==> config.mk <==
export PLATFORM = asap7
export DESIGN_NAME = instr_fetch_unit
export DESIGN_NICKNAME = d
export VERILOG_FILES = /design/src/rtl/fetch_pkg.sv /design/src/rtl/fetch_pc_reg.sv /design/src/rtl/instr_fetch_unit.sv
export SDC_FILE = /design/constraint.sdc
export NUM_CORES = 1
export LEC_CHECK = 0
export BUFFER_PORTS_ARGS = -buffer_cell BUFx2_ASAP7_75t_R
export CAP_MARGIN = 25
export CORE_ASPECT_RATIO = 0.8
export CORE_MARGIN = 2
export CORE_UTILIZATION = 55
export CORNER = TC
export DETAILED_ROUTE_END_ITERATION = 16
export PLACE_DENSITY = 0.9
export SLEW_MARGIN = 15
export SYNTH_ARGS = -nofsm -noshare
export SYNTH_HDL_FRONTEND = slang
export SYNTH_SLANG_ARGS = --single-unit
==> constraint.sdc <==
# times in ps, capacitances in fF
create_clock -name clk -period 620 [get_ports clk]
set_input_delay 62 -clock clk [delete_from_list [all_inputs] [get_ports clk]]
set_output_delay 62 -clock clk [all_outputs]
set_load 5 [all_outputs]
==> src/rtl/fetch_pkg.sv <==
// Shared types and constants for the instruction fetch stage.
package fetch_pkg;

  typedef enum logic [1:0] {
    IDLE  = 2'd0,
    FETCH = 2'd1,
    HOLD  = 2'd2,
    FAULT = 2'd3
  } fetch_state_t;

  localparam logic [31:0] INSTR_BYTES = 32'd4;
  localparam logic [31:0] NOP_INSTR   = 32'h0000_0013;

endpackage

==> src/rtl/fetch_pc_reg.sv <==
// Fetch program counter plus the shadow target used while a squashed request drains.
module fetch_pc_reg
  import fetch_pkg::*;
#(
  parameter logic [31:0] RESET_PC = 32'h0000_0000
) (
  input  logic        clk,
  input  logic        rst_n,
  input  logic        incr,
  input  logic        load,
  input  logic        shadow_wr,
  input  logic        consume,
  input  logic [31:0] target,
  output logic [31:0] pc,
  output logic        drop
);

  logic [31:0] pc_reg;
  logic [31:0] shadow_reg;
  logic        drop_reg;

  always_ff @(posedge clk) begin
    if (!rst_n) begin
      pc_reg     <= RESET_PC;
      shadow_reg <= '0;
      drop_reg   <= 1'b0;
    end else begin
      if (load)
        pc_reg <= target;
      else if (consume)
        pc_reg <= shadow_reg;
      else if (incr)
        pc_reg <= pc_reg + INSTR_BYTES;  // wraps modulo 2^32

      // A newer redirect simply overwrites the pending target.
      if (shadow_wr) begin
        shadow_reg <= target;
        drop_reg   <= 1'b1;
      end else if (load || consume) begin
        drop_reg   <= 1'b0;
      end
    end
  end

  assign pc   = pc_reg;
  assign drop = drop_reg;

endmodule

==> src/rtl/instr_fetch_unit.sv <==
// Fetch stage: req/ack word fetches from imem, valid/ready hand-off to decode, redirects.
module instr_fetch_unit
  import fetch_pkg::*;
#(
  parameter logic [31:0] RESET_PC = 32'h0000_0000
) (
  input  logic        clk,
  input  logic        rst_n,
  output logic        imem_req,
  output logic [31:0] imem_addr,
  input  logic        imem_ack,
  input  logic [31:0] imem_rdata,
  output logic        instr_valid,
  output logic [31:0] instr,
  output logic [31:0] instr_pc,
  input  logic        instr_ready,
  input  logic        redirect,
  input  logic [31:0] redirect_pc,
  output logic        misaligned_fault
);

  fetch_state_t state_reg;
  logic         valid_reg;
  logic [31:0]  instr_reg;
  logic [31:0]  instr_pc_reg;
  logic         fault_reg;

  logic [31:0]  pc;
  logic         drop;
  logic         in_fetch;
  logic         fetch_ack;
  logic         redir_ok;
  logic         redir_bad;
  logic         pc_load;
  logic         shadow_wr;
  logic         consume;
  logic         incr;

  assign in_fetch  = (state_reg == FETCH);
  assign fetch_ack = in_fetch && imem_ack;
  assign redir_ok  = (state_reg != FAULT) && redirect && (redirect_pc[1:0] == 2'b00);
  assign redir_bad = (state_reg != FAULT) && redirect && (redirect_pc[1:0] != 2'b00);

  // pc may only move once the outstanding request (if any) has been acked.
  assign pc_load   = redir_ok && (!in_fetch || imem_ack);
  assign shadow_wr = redir_ok && in_fetch && !imem_ack;
  assign consume   = fetch_ack && !redirect && drop;
  assign incr      = fetch_ack && !redirect && !drop;

  fetch_pc_reg #(
    .RESET_PC (RESET_PC)
  ) u_pc (
    .clk       (clk),
    .rst_n     (rst_n),
    .incr      (incr),
    .load      (pc_load),
    .shadow_wr (shadow_wr),
    .consume   (consume),
    .target    (redirect_pc),
    .pc        (pc),
    .drop      (drop)
  );

  always_ff @(posedge clk) begin
    if (!rst_n) begin
      state_reg    <= IDLE;
      valid_reg    <= 1'b0;
      instr_reg    <= NOP_INSTR;
      instr_pc_reg <= '0;
      fault_reg    <= 1'b0;
    end else if (redir_bad) begin
      state_reg <= FAULT;
      valid_reg <= 1'b0;
      fault_reg <= 1'b1;
    end else begin
      case (state_reg)
        IDLE: state_reg <= FETCH;
        FETCH: begin
          if (incr) begin
            instr_reg    <= imem_rdata;
            instr_pc_reg <= pc;
            valid_reg    <= 1'b1;
            state_reg    <= HOLD;
          end
        end
        HOLD: begin
          if (redirect || instr_ready) begin
            valid_reg <= 1'b0;
            state_reg <= FETCH;
          end
        end
        FAULT: begin
          state_reg <= FAULT;
          valid_reg <= 1'b0;
        end
      endcase
    end
  end

  assign imem_req         = in_fetch;
  assign imem_addr        = pc;
  assign instr_valid      = valid_reg;
  assign instr            = instr_reg;
  assign instr_pc         = instr_pc_reg;
  assign misaligned_fault = fault_reg;

endmodule
==> results of run 1 <==
[cell type report]
class                           instances  area (sq um)  area share [%]
Multi-Input combinational cell        399          42.2            39.5
Sequential cell                       133          38.8            36.2
Timing Repair Buffer                  174          12.9            12.1
Inverter                              125          5.48            5.12
Clock buffer                           28          5.19            4.85
Tap cell                               82          2.39            2.23
[placed cells by master (no fill, tap or decap), drive strengths merged, types with 4 or more instances in the layout]
cell type / instances
AND2: 14
AO22: 10
AO32: 15
DFFHQN: 133
OR3: 56
AOI21: 4
NAND2: 46
NOR2: 11
OR4: 11
BUF: 202
OR2: 5
XNOR2: 17
OAI21: 9
OA211: 101
AND3: 14
INV: 125
AO221: 12
OA21: 24
AO21: 39
[layer usage]
layer	vias up	global-route usage, %	share of wire (%)
M5	0	3.16	5.1
M3	621	16.4	44
M1	2732	-	-
M7	-	0	0
M4	114	4.74	15
M2	3819	20.1	36
M6	0	0	0
[metrics by stage]
stage | instance area, sq um | std cells | total power, mW
after detailed placement | 102 | 913 | 0.358
after CTS | 107 | 941 | 0.615
after floorplan | 90.8 | 716 | 0.337
after global placement | 102 | 913 | 0.357
final | 107 | 941 | 0.614
after global routing | 107 | 941 | 0.627
[critical path: cells and delay by family, from the launching register on]
family / cells / cell delay, ps
buf+inv: 1 / 47
simple gates: 3 / 143
flops: 1 / 65
compound gates: 3 / 124
[logic make-up after synthesis]
family,Yosys count,synth area share [%]
compound gates,220,27.5
buf+inv,184,10.8
simple gates,161,15.8
flops,133,42.7
xor+xnor,18,3.20
[worst min path at each step]
stage / start / end / slack [ps]
after floorplan: u_pc.shadow_reg[0] / u_pc.shadow_reg[0] / 62
after global placement: u_pc.shadow_reg[1] / u_pc.shadow_reg[1] / 65
after detailed placement: u_pc.shadow_reg[1] / u_pc.shadow_reg[1] / 64
after CTS: imem_rdata[1] / instr[1] / 10
after global routing: redirect_pc[20] / u_pc.shadow_reg[20] / 7
final: redirect_pc[20] / u_pc.shadow_reg[20] / 12
[power by group through the flow]
stage	clock, mW	combinational, mW	sequential [mW]
floorplan	0	0.0559	0.281
global placement	0	0.0754	0.282
detailed placement	0	0.0760	0.282
CTS	0.264	0.0763	0.275
global route	0.273	0.0794	0.275
finish	0.264	0.0760	0.275
==> results.py, run 1 <==
metrics = {
    "run_status": {
        "status": "finished clean",
    },
    "setup_path": {
        "worstPathMaxFanout": 37,
        "cp-startpoint": "state_reg[1]",
        "critPathSlowestCell": "NOR2x1",
        "worst_setup_path_start_kind": "flip-flop",
        "r2r_slack_ps": 220,
        "reg2regPathDepth": 7,
        "critPathMaxStageDelay_ps": 98,
        "endpoint_kind": "flip-flop",
        "cp.arrival_ps": 476,
        "r2r-start": "state_reg[1]",
        "path_class": "reg -> reg",
        "r2r_end": "u_pc.pc[7]",
        "cp_common_cell": "AO21x1",
        "path_cells": "AO21x1 -> AND3x1 -> BUFx3 -> NOR2x1 -> AO222x2 -> AO21x1 -> AND2x2",
        "required_ps": 696,
        "cp-endpoint": "u_pc.pc[7]",
    },
    "sta": {
        "clock_skew_ps": 5.19,
        "worstMarginPinSlew_ps": 253,
        "hold_ws_ps": 12.3,
        "drv_slew": 0,
        "relSlewSlack_pct": 20.8,
        "timing.final.ws_setup_ps": 220,
        "fin_tns_setup_ps": 0,
        "fmax_mhz": 2500,
        "final-hold-violation-count": 0,
        "setup_viol": 0,
        "rsz0062_at_grt": "no",
        "layout_worst_path_cycle_share_pct": 64.5,
        "period_minus_slack_ps": 400,
    },
    "yosys": {
        "ys_seq_area_share_pct": 42.7,
        "yosysTopAreaCellShare_pct": 42.7,
        "syn_nets": 785,
        "synth_ff_type": "DFFHQNx1",
        "yosys.cell_types.count": 30,
        "avgSynthCellArea_sq_um": 0.127,
        "synth_seq_cells": 133,
        "async_flop_share_pct": 0,
        "synth_common_cells": "133 x DFFHQNx1, 125 x INVx1, 101 x OA211x2",
        "yosys-top-cells-area": "DFFHQNx1 43%, OA211x2 13%, INVx1 6.0%",
        "netlist_instances": 716,
        "netlist_area_sq_um": 90.8,
        "yosys.area.top_type": "DFFHQNx1",
        "yosys_warnings": 1,
        "yosysMostFrequentCell": "DFFHQNx1",
    },
    "routing": {
        "m2Wirelength_um": 794,
        "wl_per_cell_um": 2.33,
        "wl_um": 2190,
        "via_count": 7286,
        "dr_wl_m3_um": 964,
        "drt_iter0_markers": 241,
        "ant_nets": 0,
        "dr.pass1.iters": 4,
        "drc_errors": 0,
        "wl_m4_um": 324,
        "via_per_inst": 7.74,
    },
    "floorplanning": {
        "initial_core_util_pct": 57.3,
        "dieHeight_um": 15.5,
        "num_rows": 41,
        "dieWidth_um": 18.4,
        "ios": 168,
        "core_sq_um": 158,
        "dieArea_sq_um": 285,
    },
    "hold_path": {
        "worst_hold_path_type": "in -> reg",
        "hold_depth": 2,
    },
    "layout": {
        "final_util_pct": 67.5,
        "final_nets": 919,
        "fillCellCount": 827,
        "drive_gt1_share_pct": 42.7,
        "diodes": 0,
        "synthToLayoutAreaGrowth_pct": 17.8,
    },
    "global_route": {
        "grt.total_usage_pct": 9.02,
        "grt_pass1_vias": 6502,
        "grt_max_degree": 84,
        "grt_pass1_wl_um": 3370,
        "overflow": 0,
    },
    "pwr": {
        "ir_worst_vdd_mv": 2.75,
        "pwr-share-clk_pct": 42.9,
        "p_int_uw": 470,
        "p_sw_uw": 144,
        "power.density_mw_per_mm2": 5740,
        "switching_share_pct": 23.5,
        "comb_power_share_pct": 12.4,
        "seq_power_share_pct": 44.7,
        "leakage_nw": 108,
    },
    "clock_network": {
        "clockRootBuffer": "BUFx4",
        "post_cts_resized": 0,
        "numCtsBuffers": 17,
        "clockBufferDepth": 2,
        "cts_setup_buffers": 0,
        "hold_buffers": 0,
        "cts_tree": "built",
        "clk_latency_ps": 83,
        "cts.sinks": 133,
        "cts_max_level": 4,
        "clkTransAtPathRegs_ps": 15,
    },
    "placed_design": {
        "port_buffers": 167,
        "place_congestion": 0.542,
        "dp_hpwl_um": 1530,
        "dpl_worst_slack_ps": 212,
    },
    "flow_run": {
        "maxCapViolations": 0,
    },
}
(Power assumes the default switching activity.)
==> run 2, diff against run 1 <==
==> constraint.sdc (replaced) <==
# times in ps, capacitances in fF
create_clock -name clk -period 400 [get_ports clk]
set_input_delay 40 -clock clk [delete_from_list [all_inputs] [get_ports clk]]
set_output_delay 40 -clock clk [all_outputs]
set_load 5 [all_outputs]
==> results.py, run 2 (same netlist as run 1, synthesis figures left out) <==
metrics = {
    "clock_network": {
        "numCtsBuffers": 17,
        "clk_latency_ps": 83,
        "cts.sinks": 133,
        "post_cts_resized": 0,
        "clockBufferDepth": 2,
        "clkTransAtPathRegs_ps": 15,
        "cts_max_level": 4,
        "cts_tree": "built",
        "clockRootBuffer": "BUFx4",
    },
    "global_route": {
        "grt.total_usage_pct": 9.10,
        "overflow": 0,
        "grt_pass1_wl_um": 3400,
        "grt_busiest_layer": "M2",
        "m2_usage_pct": 20.5,
        "grt_pass1_vias": 6500,
        "grt.m3_usage_pct": 16.4,
        "m4_usage_pct": 4.55,
        "grt_max_degree": 82,
    },
    "layout": {
        "layout_common_cells": "199 x BUFx2, 133 x DFFHQNx1, 124 x INVx1",
        "synthToLayoutAreaGrowth_pct": 21.4,
        "drive_gt1_share_pct": 45.4,
        "final_common_cell": "BUFx2",
        "multi_input_area_sq_um": 42.2,
        "register_area_sq_um": 38.8,
        "diodes": 0,
        "fillCellCount": 783,
        "final_nets": 958,
    },
    "sta": {
        "setup_viol": 0,
        "rsz0062_at_grt": "no",
        "final-hold-violation-count": 0,
        "relSlewSlack_pct": 40.1,
        "clock_skew_ps": 5.07,
        "period_minus_slack_ps": 347,
        "timing.final.ws_setup_ps": 52.6,
        "hold_ws_ps": 5.91,
        "layout_worst_path_cycle_share_pct": 86.8,
        "drv_slew": 0,
        "fin_tns_setup_ps": 0,
        "worstMarginPinSlew_ps": 192,
        "fmax_mhz": 2880,
    },
    "routing": {
        "dr.pass1.iters": 4,
        "drc_errors": 0,
        "wl_per_cell_um": 2.25,
        "drt_iter0_markers": 285,
        "ant_nets": 0,
        "via_per_inst": 7.51,
        "wl_um": 2220,
        "via_count": 7379,
    },
    "floorplanning": {
        "dieArea_sq_um": 285,
        "ios": 168,
        "num_rows": 41,
        "core_sq_um": 158,
        "dieWidth_um": 18.4,
        "dieHeight_um": 15.5,
        "initial_core_util_pct": 57.3,
    },
    "placed_design": {
        "port_buffers": 167,
        "dp_hpwl_um": 1560,
        "dpl_worst_slack_ps": 60.6,
        "place_congestion": 0.566,
    },
    "setup_path": {
        "worst_setup_path_start_kind": "flip-flop",
        "critPathMaxStageDelay_ps": 75,
        "critPathSlowestCell": "OR5x1",
        "worstPathMaxFanout": 8,
        "path_class": "reg -> reg",
        "required_ps": 474,
        "cp.arrival_ps": 422,
        "path_cells": "OR5x1 -> OR4x2 -> OR4x1 -> XNOR2x1 -> AO211x2 -> OA211x2",
        "reg2regPathDepth": 6,
        "endpoint_kind": "flip-flop",
    },
    "pwr": {
        "ir_worst_vdd_mv": 3.93,
        "p_int_uw": 721,
        "p_sw_uw": 244,
        "pwr-share-clk_pct": 43.0,
        "switching_share_pct": 25.3,
        "seq_power_share_pct": 44.0,
        "comb_power_share_pct": 13.0,
        "power.density_mw_per_mm2": 8760,
        "leakage_nw": 111,
    },
    "run_status": {
        "status": "finished clean",
    },
    "flow_run": {
        "maxCapViolations": 0,
    },
    "hold_path": {
        "hold_depth": 4,
        "worst_hold_path_type": "in -> reg",
    },
}
==> run 2: critical path: cells and delay by family (launching register included) <==
family	cells	cell delay, ps
DFF	1	61
and+or+nand+nor	3	192
AOI/OAI and AO/OA	2	58
xor gates and xnor gates	1	25
==> run 2: metal layers <==
metal | vias to the layer above | wire length [um]
M2 | 3818 | 792
M6 | 0 | 0
M1 | 2813 | -
M5 | 0 | 102
M4 | 120 | 339
M7 | - | 0
M3 | 628 | 980
==> run 2: timing repair <==
action,4_1_cts,5_1_grt
hold buffers,33,0
setup buffers,0,0
endpoints found under the hold margin,36,0
==> run 2: final timing paths <==
check / start / to / slack, ps
setup / recovery: u_pc.pc[6] / u_pc.pc[31] / 53
hold / removal: instr_ready / instr_valid / 6
setup reg to reg: u_pc.pc[6] / u_pc.pc[31] / 53
hold reg to reg: u_pc.shadow_reg[0] / u_pc.shadow_reg[0] / 65
==> run 2: metrics by stage <==
stage	power, mW	cells	utilization, %	instance area (sq um)
6_report	0.965	983	69.6	110
2_1_floorplan	0.523	716	-	90.8
3_3_place_gp	0.555	919	64.7	102
4_1_cts	0.968	983	69.6	110
5_1_grt	0.986	983	69.6	110
3_5_place_dp	0.556	919	64.7	102
==> run 2: layout make-up <==
cell class / instances / share of cell area, %
Clock buffer: 22 / 4.17
Clock inverter: 9 / 0.688
Inverter: 125 / 4.97
Multi-Input combinational cell: 399 / 38.3
Sequential cell: 133 / 35.2
Tap cell: 82 / 2.17
Timing Repair Buffer: 213 / 14.5
==> run 2: power groups by stage <==
| stage | clock [mW] | sequential (mW) | combinational, mW |
|---|---|---|---|
| 5_1_grt | 0.430 | 0.425 | 0.131 |
| 2_1_floorplan | 0 | 0.436 | 0.0866 |
| 6_report | 0.415 | 0.425 | 0.125 |
| 3_5_place_dp | 0 | 0.437 | 0.119 |
| 3_3_place_gp | 0 | 0.437 | 0.118 |
| 4_1_cts | 0.417 | 0.425 | 0.125 |
==> run 3, diff against run 2 <==
--- a/config.mk
+++ b/config.mk
@@ -7,12 +7,14 @@
 export LEC_CHECK = 0
 export BUFFER_PORTS_ARGS = -buffer_cell BUFx2_ASAP7_75t_R
 export CAP_MARGIN = 25
+export CELL_PAD_IN_SITES_DETAIL_PLACEMENT = 0
+export CELL_PAD_IN_SITES_GLOBAL_PLACEMENT = 1
 export CORE_ASPECT_RATIO = 0.8
 export CORE_MARGIN = 2
-export CORE_UTILIZATION = 55
+export CORE_UTILIZATION = 40
 export CORNER = TC
 export DETAILED_ROUTE_END_ITERATION = 16
-export PLACE_DENSITY = 0.9
+export PLACE_DENSITY = 0.86
 export SLEW_MARGIN = 15
 export SYNTH_ARGS = -nofsm -noshare
 export SYNTH_HDL_FRONTEND = slang
==> constraint.sdc (replaced) <==
# times in ps, capacitances in fF
create_clock -name clk -period 380 [get_ports clk]
set_input_delay 38 -clock clk [delete_from_list [all_inputs] [get_ports clk]]
set_output_delay 38 -clock clk [all_outputs]
set_load 5 [all_outputs]
==> results.py, run 3 (same netlist as run 1, synthesis figures left out) <==
metrics = {
    "run_status": {
        "status": "finished clean",
    },
    "clock_network": {
        "cts_tree": "built",
        "clkTransAtPathRegs_ps": 16,
        "clockRootBuffer": "BUFx4",
        "cts.sinks": 133,
        "clk_latency_ps": 84,
        "clockBufferDepth": 2,
        "cts_max_level": 4,
        "numCtsBuffers": 17,
        "post_cts_resized": 0,
    },
    "floorplanning": {
        "initial_core_util_pct": 41.0,
        "dieArea_sq_um": 364,
        "dieWidth_um": 20.8,
        "dieHeight_um": 17.5,
        "num_rows": 49,
        "ios": 168,
        "core_sq_um": 221,
    },
    "sta": {
        "drv_slew": 0,
        "fmax_mhz": 2960,
        "period_minus_slack_ps": 338,
        "final-hold-violation-count": 0,
        "rsz0062_at_grt": "no",
        "setup_viol": 0,
        "fin_tns_setup_ps": 0,
        "clock_skew_ps": 5.26,
        "worstMarginPinSlew_ps": 163,
        "relSlewSlack_pct": 49.1,
        "layout_worst_path_cycle_share_pct": 88.9,
        "timing.final.ws_setup_ps": 42.2,
    },
    "layout": {
        "final_common_cell": "BUFx2",
        "fin_cells": 1025,
        "fillCellCount": 1142,
        "drive_gt1_share_pct": 46.9,
        "final_nets": 983,
        "synthToLayoutAreaGrowth_pct": 23.8,
        "layout_common_cells": "221 x BUFx2, 133 x DFFHQNx1, 124 x INVx1",
        "diodes": 0,
        "final_util_pct": 50.8,
        "register_area_sq_um": 38.8,
        "multi_input_area_sq_um": 42.2,
    },
    "routing": {
        "wl_um": 2290,
        "wl_per_cell_um": 2.23,
        "drt_iter0_markers": 247,
        "via_per_inst": 7.08,
        "ant_nets": 0,
        "drc_errors": 0,
        "m2Wirelength_um": 965,
        "wl_m4_um": 246,
        "via_count": 7259,
        "dr_wl_m3_um": 972,
        "dr.pass1.iters": 4,
    },
    "pwr": {
        "p_total_mw": 1.00,
        "leakage_nw": 113,
        "ir_worst_vdd_mv": 2.63,
        "power.density_mw_per_mm2": 8930,
    },
    "flow_run": {
        "maxCapViolations": 0,
    },
    "placed_design": {
        "dpl_worst_slack_ps": 52.3,
        "placedCellCount": 940,
        "port_buffers": 167,
        "dp_hpwl_um": 1610,
        "place_congestion": 0.560,
    },
    "setup_path": {
        "cp.buffers_inverters": 1,
        "path_cells": "INVx1 -> AND4x1 -> NOR2x1 -> AO22x1 -> AO221x1 -> OA211x2",
        "worstPathMaxFanout": 16,
        "r2r-start": "state_reg[0]",
        "critPathSlowestCell": "DFFHQNx1",
        "cp_top_family": "compound AO/OA/AOI/OAI gates",
        "crit_cells": 6,
        "path_class": "reg -> reg",
        "cp.arrival_ps": 412,
        "required_ps": 455,
        "endpoint_kind": "flip-flop",
        "reg2regPathDepth": 6,
        "cp-endpoint": "u_pc.pc[27]",
        "critPathMaxStageDelay_ps": 64,
        "r2r_slack_ps": 42,
        "cp-startpoint": "state_reg[0]",
        "worst_setup_path_start_kind": "flip-flop",
        "r2r_end": "u_pc.pc[27]",
    },
    "global_route": {
        "grt_pass1_wl_um": 3480,
        "grt_max_degree": 66,
        "grt_pass1_vias": 6423,
        "grt.total_usage_pct": 7.47,
        "overflow": 0,
    },
    "hold_path": {
        "hold_path.startpoint": "imem_rdata[28]",
        "worst_hold_path_type": "in -> reg",
    },
}
-- run 3: cell count changes in the layout (fill, tap and decap cells not counted), sizes merged --
| cell | change |
|---|---|
| INV | -4 |
| BUF | +30 |
-- run 3: report_power, final --
part	switching (mW)	total, mW	internal (mW)
clock network	0.170	0.421	0.251
logic	0.0733	0.136	0.0622
registers	0.00802	0.447	0.439
total	0.251	1.00	0.752
-- run 3: how the worst min path moves through the flow --
stage / end / slack (ps) / depth (start not counted)
floorplan: instr[0] / 56 / 3
CTS: instr[30] / 0.6 / 3
finish: instr[28] / 4 / 3
detailed placement: u_pc.shadow_reg[1] / 64 / 2
global route: u_pc.shadow_reg[17] / 0.06 / 3
global placement: u_pc.shadow_reg[1] / 64 / 2
-- run 3: per-stage QoR --
step           instance area [sq um]  hold slack, ps
2_1_floorplan                   90.8            56.1
3_3_place_gp                     103            64.1
3_5_place_dp                     103            64.1
4_1_cts                          111           0.620
5_1_grt                          112          0.0604
6_report                         112            4.06
-- run 3: layout make-up --
| class | instances | share of cell area, % |
|---|---|---|
| clock buffers | 27 | 4.19 |
| multi-input cells | 399 | 37.6 |
| inverters | 125 | 4.88 |
| well taps | 98 | 2.54 |
| flip-flops and latches | 133 | 34.5 |
| clock inverters | 5 | 0.350 |
| repair buffers | 238 | 16.0 |
-- run 3: what timing repair did --
item,CTS,global route
setup buffers,0,0
endpoints found under the setup margin,0,0
hold endpoints to repair,43,20
hold buffers,33,20
-- run 3: tightest hold or removal path, stage by stage --
cell and delay, ps:
BUFx2 13, OR3x1 13, OA211x2 22
-- run 3: layer usage --
layer  part of all wire (%)  GRT usage, %  vias up
M1                        -             -     2864
M6                        0             0        0
M7                        0             0        -
M2                       42          17.8     3801
M4                       11          3.39      114
M5                      4.3          2.61        0
M3                       43          13.0      480
